### src/rtl/mem_arb_pkg.sv
// Shared types for the instruction/data memory arbiter.
//   arb_state_t : arbiter FSM states
//   mem_req_t   : one captured memory request
//   grant_t     : which side was granted most recently
package mem_arb_pkg;

  typedef enum logic [1:0] {
    IDLE    = 2'd0,
    SERVE_I = 2'd1,
    SERVE_D = 2'd2
  } arb_state_t;

  typedef struct packed {
    logic [31:0] addr;
    logic [3:0]  rmask;
    logic [3:0]  wmask;
    logic [31:0] wdata;
  } mem_req_t;

  typedef enum logic {
    GNT_I = 1'b0,
    GNT_D = 1'b1
  } grant_t;

endpackage

### src/rtl/mem_req_slot.sv
// One-entry request latch.
//   clk, rst : clock, synchronous active-high reset
//   capture  : load req_in, set valid (wins over clear)
//   clear    : drop the held request
//   req_in   : request to capture
//   valid    : slot holds a request
//   req      : held request
module mem_req_slot
  import mem_arb_pkg::*;
(
  input  logic     clk,
  input  logic     rst,
  input  logic     capture,
  input  logic     clear,
  input  mem_req_t req_in,
  output logic     valid,
  output mem_req_t req
);

  always_ff @(posedge clk) begin
    if (rst) begin
      valid <= 1'b0;
      req   <= '0;
    end else if (capture) begin
      valid <= 1'b1;
      req   <= req_in;
    end else if (clear) begin
      valid <= 1'b0;
    end
  end

endmodule

### src/rtl/mem_arbiter.sv
// Merges the CPU instruction and data ports onto one multi-cycle memory port.
//   clk, rst                         : clock, synchronous active-high reset
//   imem_addr/imem_rmask             : fetch request (rmask != 0 marks a request)
//   imem_rdata/imem_resp             : fetch data and one-cycle completion pulse
//   dmem_addr/rmask/wmask/wdata      : load/store request
//   dmem_rdata/dmem_resp             : load data and one-cycle completion pulse
//   mem_addr/rmask/wmask/wdata       : registered request to memory
//   mem_rdata/mem_resp               : memory read data and completion
module mem_arbiter
  import mem_arb_pkg::*;
(
  input  logic        clk,
  input  logic        rst,
  input  logic [31:0] imem_addr,
  input  logic [3:0]  imem_rmask,
  output logic [31:0] imem_rdata,
  output logic        imem_resp,
  input  logic [31:0] dmem_addr,
  input  logic [3:0]  dmem_rmask,
  input  logic [3:0]  dmem_wmask,
  input  logic [31:0] dmem_wdata,
  output logic [31:0] dmem_rdata,
  output logic        dmem_resp,
  output logic [31:0] mem_addr,
  output logic [3:0]  mem_rmask,
  output logic [3:0]  mem_wmask,
  output logic [31:0] mem_wdata,
  input  logic [31:0] mem_rdata,
  input  logic        mem_resp
);

  arb_state_t state, state_n;
  grant_t     last_grant, grant_n;
  mem_req_t   mem_q;

  logic       i_has_req, d_has_req;
  logic       i_valid, d_valid;
  logic       i_clear, d_clear;
  logic       i_capture, d_capture;
  logic       i_avail, d_avail;
  logic       decide, load;
  mem_req_t   i_in, d_in, i_req, d_req, i_eff, d_eff;

  assign i_has_req = |imem_rmask;
  assign d_has_req = (|dmem_rmask) | (|dmem_wmask);

  assign i_in = '{addr: imem_addr, rmask: imem_rmask, wmask: 4'h0, wdata: 32'h0};
  // A store with a stray rmask is treated purely as a store.
  assign d_in = '{addr: dmem_addr, rmask: ((|dmem_wmask) ? 4'h0 : dmem_rmask),
                  wmask: dmem_wmask, wdata: dmem_wdata};

  mem_req_slot u_slot_i (
    .clk    (clk),
    .rst    (rst),
    .capture(i_capture),
    .clear  (i_clear),
    .req_in (i_in),
    .valid  (i_valid),
    .req    (i_req)
  );

  mem_req_slot u_slot_d (
    .clk    (clk),
    .rst    (rst),
    .capture(d_capture),
    .clear  (d_clear),
    .req_in (d_in),
    .valid  (d_valid),
    .req    (d_req)
  );

  always_ff @(posedge clk) begin
    if (rst) begin
      state      <= IDLE;
      last_grant <= GNT_I;
    end else begin
      state      <= state_n;
      last_grant <= grant_n;
    end
  end

  // Arbitration looks through the slots: a request captured on this edge
  // is already eligible, so the memory port is loaded with zero bubble.
  always_comb begin
    i_clear   = (state == SERVE_I) && mem_resp;
    d_clear   = (state == SERVE_D) && mem_resp;
    i_capture = i_has_req && (!i_valid || i_clear);
    d_capture = d_has_req && (!d_valid || d_clear);
    i_avail   = i_capture || (i_valid && !i_clear);
    d_avail   = d_capture || (d_valid && !d_clear);
    i_eff     = i_capture ? i_in : i_req;
    d_eff     = d_capture ? d_in : d_req;
    decide    = (state == IDLE) || mem_resp;
    state_n   = state;
    grant_n   = last_grant;
    load      = 1'b0;
    if (decide) begin
      state_n = IDLE;
      if (d_avail && !(i_avail && last_grant == GNT_D)) begin
        state_n = SERVE_D;
        grant_n = GNT_D;
        load    = 1'b1;
      end else if (i_avail) begin
        state_n = SERVE_I;
        grant_n = GNT_I;
        load    = 1'b1;
      end
    end
  end

  always_ff @(posedge clk) begin
    if (rst) begin
      mem_q      <= '0;
      imem_resp  <= 1'b0;
      dmem_resp  <= 1'b0;
      imem_rdata <= '0;
      dmem_rdata <= '0;
    end else begin
      if (decide) begin
        if (load) mem_q <= (grant_n == GNT_D) ? d_eff : i_eff;
        else      mem_q <= '0;
      end
      imem_resp <= i_clear;
      dmem_resp <= d_clear;
      if (i_clear) imem_rdata <= mem_rdata;
      if (d_clear && (|mem_q.rmask)) dmem_rdata <= mem_rdata;
    end
  end

  assign mem_addr  = mem_q.addr;
  assign mem_rmask = mem_q.rmask;
  assign mem_wmask = mem_q.wmask;
  assign mem_wdata = mem_q.wdata;

`ifndef SYNTHESIS
  always_ff @(posedge clk) begin
    if (!rst) begin
      assert (!(i_has_req && i_valid && !i_clear))
        else $error("mem_arbiter: fetch request dropped, slot busy");
      assert (!(d_has_req && d_valid && !d_clear))
        else $error("mem_arbiter: data request dropped, slot busy");
      assert (!((|dmem_rmask) && (|dmem_wmask)))
        else $error("mem_arbiter: dmem_rmask and dmem_wmask both set");
    end
  end
`endif

endmodule
### config.mk
export PLATFORM = asap7
export DESIGN_NAME = mem_arbiter
export DESIGN_NICKNAME = d
export VERILOG_FILES = /design/src/rtl/mem_arb_pkg.sv /design/src/rtl/mem_req_slot.sv /design/src/rtl/mem_arbiter.sv
export SDC_FILE = /design/constraint.sdc
export NUM_CORES = 1
export LEC_CHECK = 0
export BUFFER_PORTS_ARGS = -buffer_cell BUFx4_ASAP7_75t_R
export CORE_ASPECT_RATIO = 1.75
export CORE_MARGIN = 2.5
export CORE_UTILIZATION = 50
export CORNER = WC
export CTS_CLUSTER_SIZE = 30
export DETAILED_ROUTE_END_ITERATION = 10
export PLACE_DENSITY = 0.74
export REMOVE_ABC_BUFFERS = 1
export SYNTH_ARGS = -nofsm -noshare
export SYNTH_HDL_FRONTEND = slang
export SYNTH_SLANG_ARGS = --single-unit
### constraint.sdc
# times in ps, capacitances in fF
create_clock -name clk -period 630 [get_ports clk]
set_clock_uncertainty 20 [all_clocks]
set_input_delay 94.5 -clock clk [delete_from_list [all_inputs] [get_ports clk]]
set_output_delay 94.5 -clock clk [all_outputs]
set_load 5 [all_outputs]
==> results of run 1 <==
## state kept, by name, summed over array words and instances (netlist names), 2 cells and up
register	count
dmem_rdata	32
u_slot_d.req	72
state	2
u_slot_i.req	72
mem_wdata	32
mem_addr	32
imem_rdata	32
mem_rmask	4
mem_wmask	4
## path summary, 6_finish.rpt
kind / end / slack (ps) / cells after the start
setup / recovery: mem_addr[17] / 65 / 6
hold / removal: dmem_resp / 6 / 3
setup reg to reg: mem_addr[17] / 65 / 6
hold reg to reg: u_slot_i.req[25] / 64 / 1
## cell usage after synthesis, types with 10 or more instances
cell type,number
AND2x2,10
AND3x1,82
AO21x1,63
AO32x1,13
AOI21x1,119
BUFx2,201
BUFx3,25
BUFx6f,23
DFFHQNx1,287
INVx1,149
NAND2x1,34
NOR2x1,92
OA211x2,210
OA21x2,102
OA31x2,33
OAI21x1,24
OR4x1,30
## metal layers
metal	routed length [um]	GRT usage, %
M2	1899	20.19
M3	2176	16.65
M4	677	4.735
M5	149	2.048
M6	3	0
M7	0	0
## tightest hold or removal path: stages
cell	delay [ps]
BUFx2	20
BUFx4	36
NOR2x1	17
## timing repair
action / 4_1_cts / 5_1_grt
gates resized for setup: 0 / 0
hold endpoints to repair: 1 / 0
hold buffers: 1 / 0
## final cells by class
cell class	count	area [sq um]
Fill cell	1985	169.2
Inverter	149	6.576
Tap cell	194	5.657
Timing Repair Buffer	323	33.15
Sequential cell	287	83.69
Multi-Input combinational cell	833	90.83
Clock buffer	25	6.415
Clock inverter	2	0.4374
## kinds of logic (layout without fill, tap and decap cells)
| logic type | after synthesis | in the layout | share of synthesized area, % |
|---|---|---|---|
| compound gates | 576 | 576 | 33.66 |
| buf+inv | 398 | 499 | 13.28 |
| flops | 287 | 287 | 41.60 |
| simple gates | 257 | 257 | 11.46 |
## where the power goes
part           switching, mW  leakage [nW]  total, mW  internal, mW
logic                  0.157          2100      0.305         0.146
registers             0.0202           774      0.499         0.478
clock network          0.147           140      0.315         0.168
## through the flow
stage	setup TNS, ps	setup slack, ps	total power, mW
2_1_floorplan	-156217	-759.5	0.7360
3_3_place_gp	0	67.68	0.8168
3_5_place_dp	0	59.46	0.8187
4_1_cts	0	70.08	1.125
5_1_grt	0	52.66	1.150
6_report	0	64.83	1.119
==> results_dict.tcl, run 1 <==
set metrics [dict create \
    ys_types 27 \
    async_flop_share_pct 0 \
    worstSetupStartpoint "state[0]" \
    ys_ff_latch 287 \
    hold_ws_ps 5.673 \
    wl_um 4905 \
    overflow 0 \
    pin_count 281 \
    synth_cells 1518 \
    yosysTopAreaCell "DFFHQNx1" \
    drive_above_1_share_pct 44.66 \
    routedWlPerCell_um 2.705 \
    grt_usage_pct 8.894 \
    outcome "complete, no violations" \
    vias_per_cell 7.652 \
    detail-route-antenna-nets 0 \
    cp.required_ps 708 \
    cts_setup_buffers 0 \
    stdcell_count 1813 \
    worstMarginPinSlew_ps 267.1 \
    grt_pass1_wl_um 7383 \
    start_util_pct 50.80 \
    place_congestion 0.5511 \
    finalSetupViolations 0 \
    rr_startpoint "state[0]" \
    cp-end-kind "flop" \
    drv_cap 0 \
    crit_path_start_kind "flop" \
    io_buffers 280 \
    final_cell_mix "DFFHQNx1 (287), BUFx4 (280), OA211x2 (210)" \
    post-route-period-util_pct 89.71 \
    p_leak_nw 3019 \
    synth_ff_type "DFFHQNx1" \
    finalNetCount 1753 \
    core_area_sq_um 396.0 \
    grt_pass1_vias 12700 \
    area_delta_synth_final_pct 12.72 \
    place_hpwl_um 3428 \
    clock_sinks 287 \
    hold_class "in -> reg" \
    grt_max_degree 71 \
    yosysWarnings 1 \
    dieWidth_um 20.16 \
    clk_latency_ps 123 \
    clk_pin_slew_worst_paths_ps 25 \
    path_delay_family "buffers and inverters" \
    max_freq_ghz 1.769 \
    crit_chain "INVx2, AO21x2, BUFx6f, AND3x1, OA211x2, OA31x2" \
    drc 0 \
    dieArea_sq_um 635.8 \
    synthesis.area_sq_um 201.2 \
    root_buffer "BUFx8" \
    rsz0062_at_grt "no" \
    vias 13870 \
    relSlewSlack_pct 16.54 \
    drt_first_pass_iters 4 \
    ir_drop_v 0.002744 \
    dieHeight_um 31.53 \
    ys_seq_area_share_pct 41.60 \
    htreeDepth 1 \
    slowest_stage "DFFHQNx1" \
    hold_viol_final 0 \
    netlist.area_leader.share_pct 41.60 \
    worstPathMaxFanout 64 \
    synth.area.top_cells "DFFHQNx1 (42%), OA211x2 (12%), BUFx2 (7.3%), AOI21x1 (6.9%), OA21x2 (5.2%)" \
    fp-row-count 97 \
    min-delay-start "rst" \
    cts_buffer_depth 3 \
    diodes 0 \
    cp.arrival_ps 643 \
    final_common_cell "DFFHQNx1" \
    place_area_sq_um 219.5 \
    final_util_pct 57.26 \
    drtIter0Drc 334 \
    critPathMaxStageDelay_ps 101 \
    slew_viol_final 0 \
    cts_buffers 16 \
    avgSynthCellArea_sq_um 0.1325 \
    crit_type "reg -> reg" \
    fin_area_sq_um 226.8 \
    p_per_area_nw_per_um2 4933 \
    cts_tree "built" \
    min_period_ps 565.2 \
    cp_num_buf_inv 2 \
    placedCellCount 1784 \
]
No activity file was read; power rests on OpenSTA's default activity.
==> run 2: changes to the inputs <==
--- a/config.mk
+++ b/config.mk
@@ -12,7 +12,7 @@
 export CORNER = WC
 export CTS_CLUSTER_SIZE = 30
 export DETAILED_ROUTE_END_ITERATION = 10
-export PLACE_DENSITY = 0.74
+export PLACE_DENSITY_LB_ADDON = 0.12
 export REMOVE_ABC_BUFFERS = 1
 export SYNTH_ARGS = -nofsm -noshare
 export SYNTH_HDL_FRONTEND = slang
==> results_dict.tcl, run 2 (synthesized netlist as in run 1, its figures left out) <==
set metrics [dict create \
    crit_path_start_kind "flop" \
    outcome "complete, no violations" \
    stdcell_count 1808 \
    slew_viol_final 0 \
    ir_drop_v 0.003106 \
    finalSetupViolations 0 \
    placedCellCount 1783 \
    r2r_end "mem_addr[28]" \
    start_util_pct 50.80 \
    hold_ws_ps 6.822 \
    pin_count 281 \
    place_congestion 0.5402 \
    rr_startpoint "state[0]" \
    fin_area_sq_um 225.5 \
    multi_input_area_sq_um 90.83 \
    final-seq-area_sq_um 83.69 \
    cp.required_ps 706 \
    routedWlPerCell_um 2.673 \
    hold_path_depth 3 \
    grt_pass1_vias 12610 \
    rr_worst_depth 6 \
    clk_latency_ps 122 \
    cts_tree "built" \
    p_leak_nw 2994 \
    grt_max_degree 80 \
    min_period_ps 545.9 \
    relSlewSlack_pct 2.127 \
    cp-end-kind "flop" \
    grt_pass1_wl_um 7243 \
    final_common_cell "DFFHQNx1" \
    finalNetCount 1751 \
    drt_first_pass_iters 4 \
    clk_pin_slew_worst_paths_ps 24 \
    overflow 0 \
    hold_viol_final 0 \
    wl_um 4833 \
    drv_cap 0 \
    path_delay_family "buffers and inverters" \
    cp_num_buf_inv 2 \
    worstMarginPinSlew_ps 313.2 \
    cts_buffers 16 \
    clock_sinks 287 \
    fp-row-count 97 \
    regToRegSetupSlack_ps 84 \
    crit_chain "INVx2, AO21x2, BUFx3, AND3x1, OA211x2, OA31x2" \
    whs_endpoint "dmem_resp" \
    post-route-period-util_pct 86.65 \
    detail-route-antenna-nets 0 \
    drc 0 \
    htreeDepth 1 \
    cts_setup_buffers 0 \
    place_area_sq_um 219.6 \
    critPathMaxStageDelay_ps 101 \
    dieWidth_um 20.16 \
    vias_per_cell 7.719 \
    root_buffer "BUFx8" \
    cts-resized-gates 0 \
    vias 13960 \
    tns_ps 0 \
    diodes 0 \
    hold_class "in -> reg" \
    crit_type "reg -> reg" \
    final_cell_mix "DFFHQNx1 (287), BUFx4 (280), OA211x2 (210)" \
    area_delta_synth_final_pct 12.09 \
    drtIter0Drc 344 \
    io_buffers 280 \
    p_per_area_nw_per_um2 4845 \
    worstPathMaxFanout 22 \
    finalPower_mw 1.093 \
    core_area_sq_um 396.0 \
    dieHeight_um 31.53 \
    cp.arrival_ps 622 \
    min-delay-start "rst" \
    cts_buffer_depth 3 \
    largestRegisters "u_slot_d.req: 72 flops, u_slot_i.req: 72 flops" \
    drive_above_1_share_pct 44.49 \
    fillers 2054 \
    place_hpwl_um 3309 \
    dieArea_sq_um 635.8 \
    max_freq_ghz 1.832 \
    grt_usage_pct 8.714 \
    rsz0062_at_grt "no" \
    slowest_stage "DFFHQNx1" \
]
-- run 2: area by class of cell --
class                   instances  area share (%)
inverters                     149           2.916
flip-flops and latches        287           37.11
well taps                     194           2.509
clock buffers                  21           2.470
repair buffers                321           14.58
clock inverters                 3          0.1293
multi-input cells             833           40.28
-- run 2: metrics by stage --
stage | setup slack, ps | utilization (%)
after detailed placement | 85.27 | 55.45
after global placement | 89.37 | 55.45
final | 84.12 | 56.94
after CTS | 89.08 | 56.94
after global routing | 68.93 | 56.94
after floorplan | -759.5 | -
-- run 2: worst reg2reg max path, stage delays in order (launching register included) --
cell and delay, ps:
DFFHQNx1 101, INVx2 75, AO21x2 76, BUFx3 91, AND3x1 75, OA211x2 44
OA31x2 38
-- run 2: report_power, final --
group,switching (mW),internal (mW)
logic,0.157,0.145
clock network,0.143,0.146
registers,0.0202,0.478
-- run 2: worst max path at each step --
stage,startpoint,end,depth (start not counted)
2_1_floorplan,state[0],mem_addr[0],5
3_3_place_gp,dmem_rmask[3],mem_addr[30],7
3_5_place_dp,dmem_wmask[1],mem_addr[1],7
4_1_cts,state[0],mem_addr[28],6
5_1_grt,state[0],mem_addr[30],6
6_report,state[0],mem_addr[28],6
-- run 2: repair_timing --
action,CTS,global route
hold buffers,1,0
setup endpoints to repair,0,0
hold endpoints to repair,1,0
-- run 2: layer usage --
layer,global-route usage (%),up-vias,wire length [um]
M1,-,5355,-
M2,20.89,7689,1990
M3,15.55,824,2044
M4,4.322,88,633
M5,2.116,0,165
M6,0,0,0
M7,0,-,0
